$ cat config.mk
export PLATFORM = ihp-sg13g2
export DESIGN_NAME = alu_seq
export DESIGN_NICKNAME = d
export VERILOG_FILES = /design/src/rtl/alu_seq.sv
export SDC_FILE = /design/constraint.sdc
export NUM_CORES = 1
export LEC_CHECK = 0
export BUFFER_PORTS_ARGS = -buffer_cell sg13g2_buf_2
export CORE_ASPECT_RATIO = 0.7
export CORE_MARGIN = 20
export CORE_UTILIZATION = 65
export DETAILED_ROUTE_END_ITERATION = 16
export PLACE_DENSITY = 0.86
export SLEW_MARGIN = 20
export SYNTH_ARGS = -nofsm -noshare
export SYNTH_HDL_FRONTEND = slang
export SYNTH_SLANG_ARGS = --single-unit
$ cat constraint.sdc
create_clock -name clk -period 7.8 [get_ports clk]
set_input_delay 1.17 -clock clk [delete_from_list [all_inputs] [get_ports clk]]
set_output_delay 1.17 -clock clk [all_outputs]
set_load 0.02 [all_outputs]
$ cat src/rtl/alu_seq.sv
// Sequential ALU: single-cycle add/sub/logic ops plus iterative shifts and shift-add
// multiply behind a start/ready/done handshake, with registered result and C/Z/S/V flags.
module alu_seq #(
  parameter int WIDTH = 16,
  parameter int SHW   = 4
) (
  input  logic             clk,
  input  logic             rst,
  input  logic             enable,
  input  logic             start,
  input  logic [4:0]       OPCODE,
  input  logic [WIDTH-1:0] in_a,
  input  logic [WIDTH-1:0] in_b,
  output logic             ready,
  output logic             done,
  output logic [WIDTH-1:0] out,
  output logic [WIDTH-1:0] out_hi,
  output logic             CFlag,
  output logic             ZeroFlag,
  output logic             SignFlag,
  output logic             VFlag,
  output logic             ill_op
);

  localparam int             MSB     = WIDTH - 1;
  localparam logic [WIDTH:0] ONE_W   = (WIDTH+1)'(1);
  localparam logic [SHW:0]   CNT_ONE = (SHW+1)'(1);
  localparam logic [SHW:0]   CNT_MUL = (SHW+1)'(WIDTH);

  typedef enum logic [4:0] {
    OP_ADD = 5'd0,  OP_ADC = 5'd1,  OP_SUB = 5'd2,  OP_INC = 5'd3,  OP_DEC = 5'd4,
    OP_AND = 5'd5,  OP_OR  = 5'd6,  OP_XOR = 5'd7,  OP_NOT = 5'd8,  OP_CMP = 5'd9,
    OP_SHL = 5'd10, OP_SHR = 5'd11, OP_SAR = 5'd12, OP_MUL = 5'd13
  } opcode_e;

  typedef enum logic [1:0] {S_IDLE, S_SHIFT, S_MUL} state_e;

  typedef struct packed {
    logic [WIDTH-1:0] r;
    logic             c;
    logic             v;
    logic             wr_out;
    logic             wr_c;
  } alu_res_t;

  state_e           state, state_nx;
  logic [SHW:0]     cnt;
  logic [4:0]       op_q;
  logic [WIDTH-1:0] acc_hi, acc_lo, mcand;
  logic [SHW-1:0]   shamt;
  logic             is_shift, legal, last;
  logic [WIDTH:0]   sum;
  alu_res_t         alu;
  logic [WIDTH-1:0] sh_nx;
  logic             sh_c;
  logic [WIDTH:0]   mul_sum;
  logic [WIDTH-1:0] mul_hi_nx, mul_lo_nx;

  assign shamt    = in_b[SHW-1:0];
  assign is_shift = (OPCODE == OP_SHL) || (OPCODE == OP_SHR) || (OPCODE == OP_SAR);
  assign legal    = (OPCODE <= OP_MUL);
  assign last     = (cnt == CNT_ONE);
  assign ready    = (state == S_IDLE);

  always_ff @(posedge clk) begin
    if (rst)         state <= S_IDLE;
    else if (enable) state <= state_nx;
  end

  always_comb begin
    state_nx = state;
    case (state)
      S_IDLE: if (start) begin
        if (is_shift && shamt != '0) state_nx = S_SHIFT;
        else if (OPCODE == OP_MUL)   state_nx = S_MUL;
      end
      S_SHIFT, S_MUL: if (last) state_nx = S_IDLE;
      default: state_nx = S_IDLE;
    endcase
  end

  // Single-cycle ops; arithmetic runs at WIDTH+1 so the top bit is carry/borrow.
  always_comb begin
    sum        = '0;
    alu.r      = out;
    alu.c      = CFlag;
    alu.v      = 1'b0;
    alu.wr_out = 1'b1;
    alu.wr_c   = 1'b0;
    case (OPCODE)
      OP_ADD: begin
        sum   = {1'b0, in_a} + {1'b0, in_b};
        alu.v = (in_a[MSB] == in_b[MSB]) && (sum[MSB] != in_a[MSB]);
      end
      OP_ADC: begin
        sum   = {1'b0, in_a} + {1'b0, in_b} + {{WIDTH{1'b0}}, CFlag};
        alu.v = (in_a[MSB] == in_b[MSB]) && (sum[MSB] != in_a[MSB]);
      end
      OP_SUB: begin
        sum   = {1'b0, in_a} - {1'b0, in_b};
        alu.v = (in_a[MSB] != in_b[MSB]) && (sum[MSB] != in_a[MSB]);
      end
      OP_INC: begin
        sum   = {1'b0, in_a} + ONE_W;
        alu.v = !in_a[MSB] && sum[MSB];
      end
      OP_DEC: begin
        sum   = {1'b0, in_a} - ONE_W;
        alu.v = in_a[MSB] && !sum[MSB];
      end
      OP_CMP: begin
        sum        = {1'b0, in_b} - {1'b0, in_a};
        alu.v      = (in_b[MSB] != in_a[MSB]) && (sum[MSB] != in_b[MSB]);
        alu.wr_out = 1'b0;
      end
      OP_AND: alu.r = in_a & in_b;
      OP_OR:  alu.r = in_a | in_b;
      OP_XOR: alu.r = in_a ^ in_b;
      OP_NOT: alu.r = ~in_a;
      OP_SHL, OP_SHR, OP_SAR: alu.r = in_a;  // zero shift amount only
      default: ;
    endcase
    if (OPCODE <= OP_DEC || OPCODE == OP_CMP) begin
      alu.wr_c = 1'b1;
      alu.r    = sum[MSB:0];
      alu.c    = sum[WIDTH];
    end
  end

  always_comb begin
    sh_nx = {acc_lo[MSB-1:0], 1'b0};
    sh_c  = acc_lo[MSB];
    if (op_q == OP_SHR) begin
      sh_nx = {1'b0, acc_lo[MSB:1]};
      sh_c  = acc_lo[0];
    end else if (op_q == OP_SAR) begin
      sh_nx = {acc_lo[MSB], acc_lo[MSB:1]};
      sh_c  = acc_lo[0];
    end
  end

  // Multiplier bits retire from acc_lo's bottom while product bits enter from the top.
  assign mul_sum   = {1'b0, acc_hi} + (acc_lo[0] ? {1'b0, mcand} : '0);
  assign mul_hi_nx = mul_sum[WIDTH:1];
  assign mul_lo_nx = {mul_sum[0], acc_lo[MSB:1]};

  always_ff @(posedge clk) begin
    if (rst) begin
      out      <= '0;
      out_hi   <= '0;
      CFlag    <= 1'b0;
      ZeroFlag <= 1'b0;
      SignFlag <= 1'b0;
      VFlag    <= 1'b0;
      done     <= 1'b0;
      ill_op   <= 1'b0;
      cnt      <= '0;
      op_q     <= '0;
      acc_hi   <= '0;
      acc_lo   <= '0;
      mcand    <= '0;
    end else if (enable) begin
      done   <= 1'b0;
      ill_op <= 1'b0;
      case (state)
        S_IDLE: if (start) begin
          op_q <= OPCODE;
          if (!legal) begin
            done   <= 1'b1;
            ill_op <= 1'b1;
          end else if (OPCODE == OP_MUL) begin
            acc_hi <= '0;
            acc_lo <= in_b;
            mcand  <= in_a;
            cnt    <= CNT_MUL;
          end else if (is_shift && shamt != '0) begin
            acc_lo <= in_a;
            cnt    <= {1'b0, shamt};
          end else begin
            done <= 1'b1;
            if (alu.wr_out) out   <= alu.r;
            if (alu.wr_c)   CFlag <= alu.c;
            ZeroFlag <= (alu.r == '0);
            SignFlag <= alu.r[MSB];
            VFlag    <= alu.v;
          end
        end
        S_SHIFT: begin
          acc_lo <= sh_nx;
          cnt    <= cnt - CNT_ONE;
          if (last) begin
            done     <= 1'b1;
            out      <= sh_nx;
            CFlag    <= sh_c;
            ZeroFlag <= (sh_nx == '0);
            SignFlag <= sh_nx[MSB];
            VFlag    <= 1'b0;
          end
        end
        S_MUL: begin
          acc_hi <= mul_hi_nx;
          acc_lo <= mul_lo_nx;
          cnt    <= cnt - CNT_ONE;
          if (last) begin
            done     <= 1'b1;
            out      <= mul_lo_nx;
            out_hi   <= mul_hi_nx;
            CFlag    <= |mul_hi_nx;
            VFlag    <= |mul_hi_nx;
            ZeroFlag <= (mul_lo_nx == '0);
            SignFlag <= mul_lo_nx[MSB];
          end
        end
        default: ;
      endcase
    end
  end

endmodule
==> run_results.csv, run 1 <==
group,metric,value,unit
logic_synthesis,ys_seq_elements,98,
worst_setup_path,crit_fanout,8,
worst_setup_path,critPathTopFamily,"simple AND/OR/NAND/NOR gates",
floorplanning,die-area,48300,um^2
detailed_routing,metal2_length,22.5,mm
placed_design,portBuffers,79,
global_routing,antenna_found_initial,0,
detailed_routing,drtIter0Drc,1169,
sta,post-route-period-util,49.9,%
floorplanning,die_h,190,um
floorplanning,io_pins,80,
floorplanning,core,30700,um^2
worst_setup_path,worstPathArrival,4.06,ns
global_routing,grt_pass1_wl,83.1,mm
floorplanning,die_w,254,um
worst_setup_path,worstReg2RegEnd,"ZeroFlag$_SDFFE_PP0P_",
pwr,leakage,0.633,uW
outcome,status,"complete, but fails checks",
logic_synthesis,syn-cell-area,20900,um^2
sta,fin_ws,3.91,ns
global_routing,grt_pass1_vias,12671,
worst_setup_path,crit_path_end,"ZeroFlag$_SDFFE_PP0P_",
floorplanning,nWellTaps,0,
detailed_routing,wl_metal4,3.76,mm
placed_design,dp_slack,3.73,ns
logic_synthesis,syn_area_per_cell,11.5,um^2
clock_network,cts_inserted_buffers,17,
outcome,violations,"max-fanout violations",
sta,setup_violations,0,
clock_network,cts_setup_buffers,0,
clock_network,cts-hold-fix-buffers,0,
clock_network,cts_sinks,98,
final_layout,nets,1933,
final_layout,stdcell_area,21900,um^2
sta,finalMaxSlewViolations,0,
sta,rsz0062_at_grt,"no",
final_layout,area_growth,5.11,%
worst_setup_path,criticalPathCategory,"in -> reg",
worst_setup_path,cp-end-kind,"register",
worst_setup_path,required,7.97,ns
placed_design,hpwl,43.9,mm
final_layout,antenna_cells,0,
detailed_routing,wl_metal3,26.5,mm
clock_network,path_clk_slew,0.03,ns
global_routing,grt_max_degree,17,
sta,whs,0.298,ns
placed_design,dpl_cell_area,21100,um^2
detailed_routing,post_drt_via_cell_ratio,6.98,
logic_synthesis,ys_seq_area_share,23.0,%
sta,fin_tns_setup,0,ns
sta,finalHoldViolCount,0,
global_routing,grt_usage,14.3,%
clock_network,clk_path_buf_depth,2,
pwr,p_per_area,65.9,nW/um^2
detailed_routing,final_antenna_net_count,0,
logic_synthesis,yosysUniqueCellTypes,37,
placed_design,dp_cells,1873,
sta,drv_fanout,1,
pwr,irDropWorstVdd,0.00135,V
worst_setup_path,r2r_start,"CFlag$_SDFFE_PP0P_",
clock_network,cts-root-buf,"buf_8",
logic_synthesis,synth_ff_type,"dfrbpq_1",
sta,max_slew_margin,63.2,%
floorplanning,rows,38,
final_layout,drive_above_1_share,5.46,%
sta,fin_skew,0.00375,ns
worst_setup_path,r2r_cells,12,
sta,max_freq,257,MHz
detailed_routing,dr.pass1.iters,5,
logic_synthesis,yosys_warnings,1,
clock_network,clk_latency,0.30,ns
clock_network,cts_tree,"built",
sta,tightest_slew,0.923,ns
worst_setup_path,crit_cells,14,
placed_design,gp_congestion,0.599,
clock_network,cts_resized,0,
floorplanning,initial_core_util,68.0,%
global_routing,grt_overflow,0,
worst_setup_path,crit_start,"in_b[1]",
worst_setup_path,cp-start-kind,"input pin",
logic_synthesis,synth_cells,1810,
worst_setup_path,critPathSlowestCell,"a221oi_1",
final_layout,fin_cells,1904,
detailed_routing,vias,13282,
worst_setup_path,crit_buf_inv,2,
worst_setup_path,reg2reg_slack,4.85,ns
sta,post-route-min-period,3.89,ns
detailed_routing,wl_per_cell,28.2,um
worst_setup_path,cpPeakStageDelay,0.36,ns
detailed_routing,drc,0,
detailed_routing,drt_wl_total,53.7,mm
hold_path,hold_path.class,"reg -> reg",
worst_setup_path,cp_cell_sequence,"buf_2, buf_1, nor2_2, o21ai_1, a21o_1, nand4_1, a221oi_1, nand3_1, or4_1, or3_1, xnor2_1, a221oi_1, nand4_1, o21ai_1",
clock_network,h-tree-depth,4,
run,cap_viol_max_count,0,
==> worst register-to-register path, stage delays in order (launching register included) <==
cell      delay, ns
dfrbpq_1       0.33
inv_1          0.17
nor3_2         0.18
and4_1         0.20
o21ai_1        0.10
a221oi_1       0.37
nand3_1        0.33
or4_1          0.34
or3_1          0.23
xnor2_1        0.12
a221oi_1       0.19
nand4_1        0.16
o21ai_1        0.10
==> cell usage in the layout, fill, tap and decap left out, types with 2 or more instances in the layout <==
cell type  count
buf_2         79
or4_1          8
nand4_1       26
and2_1        37
nor3_1        82
mux2_1        20
o21ai_1      185
and4_1         6
and3_1        10
nand2b_1      46
nand2_1      187
nor3_2         2
xor2_1        23
dfrbpq_1      98
nor2_1       230
nor2_2         2
nor2b_1       39
a21o_1        30
or3_1         12
xnor2_1       56
nor4_2         2
tiehi         98
buf_1        145
nor4_1        22
or2_1         18
mux4_1         3
a22oi_1       80
inv_1         63
nand3b_1       8
a221oi_1      54
a21oi_1      152
buf_16        16
nand3_1       62
==> metrics by stage <==
step           utilization, %  power [uW]
2_1_floorplan               -         911
3_3_place_gp             68.8         960
3_5_place_dp             68.8         966
4_1_cts                  71.5        1440
5_1_grt                  71.5        1490
6_report                 71.5        1440
==> how the worst min path moves through the flow <==
stage          slack (ns)                       to                    start  depth (start not counted)
3_3_place_gp         0.29  out_hi[13]$_SDFFE_PP0P_  out_hi[13]$_SDFFE_PP0P_                          2
4_1_cts              0.30  out_hi[13]$_SDFFE_PP0P_  out_hi[13]$_SDFFE_PP0P_                          2
6_report             0.30   out_hi[8]$_SDFFE_PP0P_   out_hi[8]$_SDFFE_PP0P_                          2
3_5_place_dp         0.29  out_hi[13]$_SDFFE_PP0P_  out_hi[13]$_SDFFE_PP0P_                          2
2_1_floorplan        0.28     op_q[4]$_SDFFE_PP0P_     op_q[4]$_SDFFE_PP0P_                          2
5_1_grt              0.31  out_hi[13]$_SDFFE_PP0P_  out_hi[13]$_SDFFE_PP0P_                          2
==> layer usage <==
layer   global-route usage, %  vias to the layer above  part of all wire, %
Metal1                      -                     6373                    -
Metal2                   31.1                     6039                   42
Metal3                   25.8                      800                   49
Metal4                  0.325                       70                  7.0
Metal5                  0.420                        -                  1.7
==> Yosys cell counts (2+ instances only) <==
cell | number | area (um^2)
buf_4 | 11 | 160
or3_1 | 12 | 152
buf_1 | 209 | 1520
nand3b_1 | 8 | 102
nor3_1 | 82 | 744
nor2_2 | 2 | 21.8
a21oi_1 | 152 | 1380
buf_2 | 28 | 254
nand3_1 | 62 | 562
and3_1 | 10 | 127
nor2b_1 | 39 | 354
nand2b_1 | 46 | 417
and2_1 | 37 | 336
nor3_2 | 2 | 32.7
nor4_2 | 2 | 43.5
or4_1 | 8 | 116
xnor2_1 | 56 | 813
buf_16 | 3 | 136
a221oi_1 | 54 | 784
o21ai_1 | 185 | 1680
dfrbpq_1 | 98 | 4800
nor2_1 | 230 | 1670
nand4_1 | 26 | 283
mux4_1 | 3 | 114
inv_1 | 49 | 267
mux2_1 | 20 | 363
xor2_1 | 23 | 334
a21o_1 | 30 | 381
or2_1 | 18 | 163
buf_8 | 7 | 165
nand2_1 | 187 | 1360
and4_1 | 6 | 87.1
nor4_1 | 22 | 240
a22oi_1 | 80 | 868
==> registers in the layout, indices dropped and copies added (netlist names), 2 cells and up <==
register and cells:
acc_hi 16, out_hi 16, out 16, cnt 5
mcand 16, acc_lo 16, state 2, op_q 5
==> report_power, final <==
| group | total (uW) | switching [uW] | internal, uW |
|---|---|---|---|
| combinational | 273 | 178 | 95.3 |
| clock | 473 | 160 | 312 |
| sequential | 699 | 6.98 | 692 |
| total | 1440 | 345 | 1100 |
==> layout make-up <==
| type | count | area [um^2] |
|---|---|---|
| multi-input combinational | 1404 | 13600 |
| timing repair buffer | 224 | 1770 |
| tie | 98 | 711 |
| clock buffer | 17 | 749 |
| fill | 1640 | 8750 |
| clock inverter | 14 | 76.2 |
| sequential | 98 | 4800 |
| inverter | 49 | 267 |
==> cell families (layout without fill, tap and decap cells) <==
kind of cell              Yosys count  in the layout  share of synthesized area [%]
xor gates and xnor gates           79             79                           5.50
muxes                              23             23                           2.29
other                               1             98                         0.0348
DFF                                98             98                           23.0
buffers and inverters             307            304                           12.0
AOI/OAI and AO/OA                 502            502                           24.5
and+or+nand+nor                   800            800                           32.7
Note: power is estimated with default switching activity, not from simulation.
==> run 2, diff against run 1 <==
- ABC_AREA: unset -> 1
- CORE_UTILIZATION: 65 -> 57
- PLACE_DENSITY: 0.86 -> 0.81
- clock period: 7.8 -> 3.58 ns (I/O delays scaled with it)
==> run_results.csv, run 2 <==
group,metric,value,unit
hold_path,hold_path.class,"reg -> reg",
sta,post-route-period-util,88.1,%
pwr,clkPwrFrac,34.3,%
clock_network,cts_inserted_buffers,17,
global_routing,grt_pass1_wl,72.0,mm
worst_setup_path,r2r_cells,26,
global_routing,grt_overflow,0,
final_layout,nets,1831,
sta,rsz0062_at_grt,"no",
logic_synthesis,synth_cells,1586,
clock_network,clk_latency,0.31,ns
worst_setup_path,crit_start,"in_a[1]",
worst_setup_path,r2r_start,"acc_lo[0]$_SDFFE_PP0P_",
sta,whs,0.288,ns
placed_design,dp_slack,0.275,ns
final_layout,final_common_cell,"inv_1",
hold_path,holdCritStartpoint,"mcand[15]$_SDFFE_PP0P_",
global_routing,gr-max-usage-layer,"Metal2",
hold_path,min_delay_path_depth,2,
worst_setup_path,worstPathArrival,3.34,ns
final_layout,antenna_cells,0,
sta,finalHoldViolCount,0,
final_layout,layout.cells.most_common_list,"inv_1, nand2_1, a21oi_1, nor2_1, o21ai_1",
clock_network,cts-hold-fix-buffers,0,
final_layout,fillers,1652,
hold_path,hold_end,"mcand[15]$_SDFFE_PP0P_",
logic_synthesis,yosysUniqueCellTypes,35,
floorplanning,die_h,186,um
sta,max_slew_margin,80.5,%
floorplanning,die-area,46200,um^2
logic_synthesis,syn-cell-area,17300,um^2
clock_network,clk_path_buf_depth,2,
worst_setup_path,crit_fanout,8,
outcome,violations,"max-fanout violations",
clock_network,h-tree-depth,4,
floorplanning,nWellTaps,0,
detailed_routing,vias,11353,
floorplanning,initial_core_util,59.6,%
global_routing,grt_pass1_vias,10926,
pwr,power.internal,2340,uW
sta,fin_ws,0.425,ns
sta,max_freq,317,MHz
worst_setup_path,criticalPathCategory,"in -> reg",
sta,drv_fanout,1,
pwr,power_frac_seq,49.8,%
clock_network,cts-root-buf,"buf_8",
logic_synthesis,synth_top_area_cell,"dfrbpq_1",
final_layout,register_area,4800,um^2
floorplanning,io_pins,80,
logic_synthesis,yosysTopAreaCellShare,27.7,%
sta,post-route-min-period,3.15,ns
placed_design,hpwl,38.8,mm
logic_synthesis,ys_seq_elements,98,
final_layout,drive_above_1_share,9.38,%
global_routing,antenna_found_initial,0,
sta,tightest_slew,0.489,ns
floorplanning,core,29100,um^2
worst_setup_path,required,3.77,ns
clock_network,cts_setup_buffers,0,
floorplanning,rows,37,
pwr,p_comb_share,15.9,%
detailed_routing,post_drt_via_cell_ratio,6.30,
pwr,p_per_area,158,nW/um^2
outcome,status,"complete, but fails checks",
clock_network,cts_sinks,98,
sta,fin_tns_setup,0,ns
sta,fin_skew,0.0205,ns
placed_design,gp_congestion,0.591,
global_routing,grt_use_metal2,28.3,%
detailed_routing,drc,0,
clock_network,path_clk_slew,0.03,ns
detailed_routing,wl_per_cell,26.5,um
sta,finalMaxSlewViolations,0,
floorplanning,die_w,248,um
clock_network,cts_tree,"built",
pwr,p_sw,727,uW
logic_synthesis,netlist_top_cells_area,"dfrbpq_1, a21oi_1, nand2_1",
pwr,p_sw_share,23.7,%
final_layout,area_growth,12.3,%
logic_synthesis,synth_ff_type,"dfrbpq_1",
logic_synthesis,syn_area_per_cell,10.9,um^2
pwr,p_total,3070,uW
logic_synthesis,synthTopCellsByCount,"nand2_1, inv_1, a21oi_1",
detailed_routing,final_antenna_net_count,0,
detailed_routing,drtIter0Drc,1033,
logic_synthesis,ys_seq_area_share,27.7,%
worst_setup_path,cp-end-kind,"register",
clock_network,cts_resized,0,
final_layout,fin_util,67.0,%
detailed_routing,drt_wl_total,47.7,mm
pwr,leakage,0.667,uW
sta,setup_violations,0,
worst_setup_path,cp-start-kind,"input pin",
global_routing,grt_usage,13.5,%
global_routing,grt_util_metal3,25.3,%
worst_setup_path,reg2reg_slack,0.57,ns
final_layout,multi_input_area,10400,um^2
detailed_routing,dr.pass1.iters,5,
run,cap_viol_max_count,0,
logic_synthesis,yosys_warnings,1,
global_routing,grt_max_degree,17,
worst_setup_path,worstReg2RegEnd,"VFlag$_SDFFE_PP0P_",
global_routing,metal4_usage,0.397,%
placed_design,portBuffers,79,
logic_synthesis,synth.most_common_cell,"nand2_1",
pwr,irDropWorstVdd,0.00603,V
-- run 2: stage by stage --
stage	instance area, um^2	std cells
finish	19500	1802
global route	19500	1802
CTS	19500	1802
detailed placement	18600	1771
global placement	18600	1771
floorplan	18000	1683
-- run 2: cell families (layout without fill, tap and decap cells) --
family,Yosys count,in the layout,share of synthesized area [%]
simple gates,675,675,31.9
buf+inv,326,445,12.3
xor+xnor,41,41,3.43
flops,98,98,27.7
compound gates,445,445,24.6
other cells,1,98,0.0419
-- run 2: power groups by stage --
stage	sequential (uW)	clock, uW	combinational (uW)
4_1_cts	1530	1060	469
3_5_place_dp	1540	0	465
2_1_floorplan	1540	0	329
3_3_place_gp	1540	0	457
5_1_grt	1530	1100	530
6_report	1530	1050	489
-- run 2: worst max-delay path: stages --
cell,delay [ns]
buf_2,0.13
xor2_1,0.26
nor2_1,0.18
a21o_1,0.15
nand2_1,0.06
nand2_1,0.08
nand2b_1,0.09
a21oi_1,0.14
nor2_2,0.10
o21ai_1,0.31
a21oi_2,0.16
o21ai_1,0.18
a21oi_1,0.10
o21ai_1,0.05
o21ai_1,0.10
nor4_2,0.11
nand3_1,0.14
nor2_1,0.13
nand3_1,0.14
nor2_2,0.06
nand2_1,0.07
a21oi_2,0.06
-- run 2: worst max path at each step --
stage | depth (start not counted) | end
4_1_cts | 22 | ZeroFlag$_SDFFE_PP0P_
6_report | 22 | ZeroFlag$_SDFFE_PP0P_
2_1_floorplan | 26 | ZeroFlag$_SDFFE_PP0P_
3_3_place_gp | 22 | ZeroFlag$_SDFFE_PP0P_
3_5_place_dp | 27 | out[15]$_SDFFE_PP0P_
5_1_grt | 22 | ZeroFlag$_SDFFE_PP0P_
-- run 2: area by class of cell --
| cell class | count | area share, % |
|---|---|---|
| clock buffer | 17 | 3.85 |
| clock inverter | 14 | 0.391 |
| inverter | 251 | 7.21 |
| multi-input combinational | 1161 | 53.4 |
| sequential | 98 | 24.7 |
| tie | 98 | 3.65 |
| timing repair buffer | 163 | 6.81 |
-- run 2: metal layers --
metal	routed length, um	share of wire [%]
Metal5	546	1.1
Metal4	3420	7.2
Metal3	24300	51
Metal2	19500	41
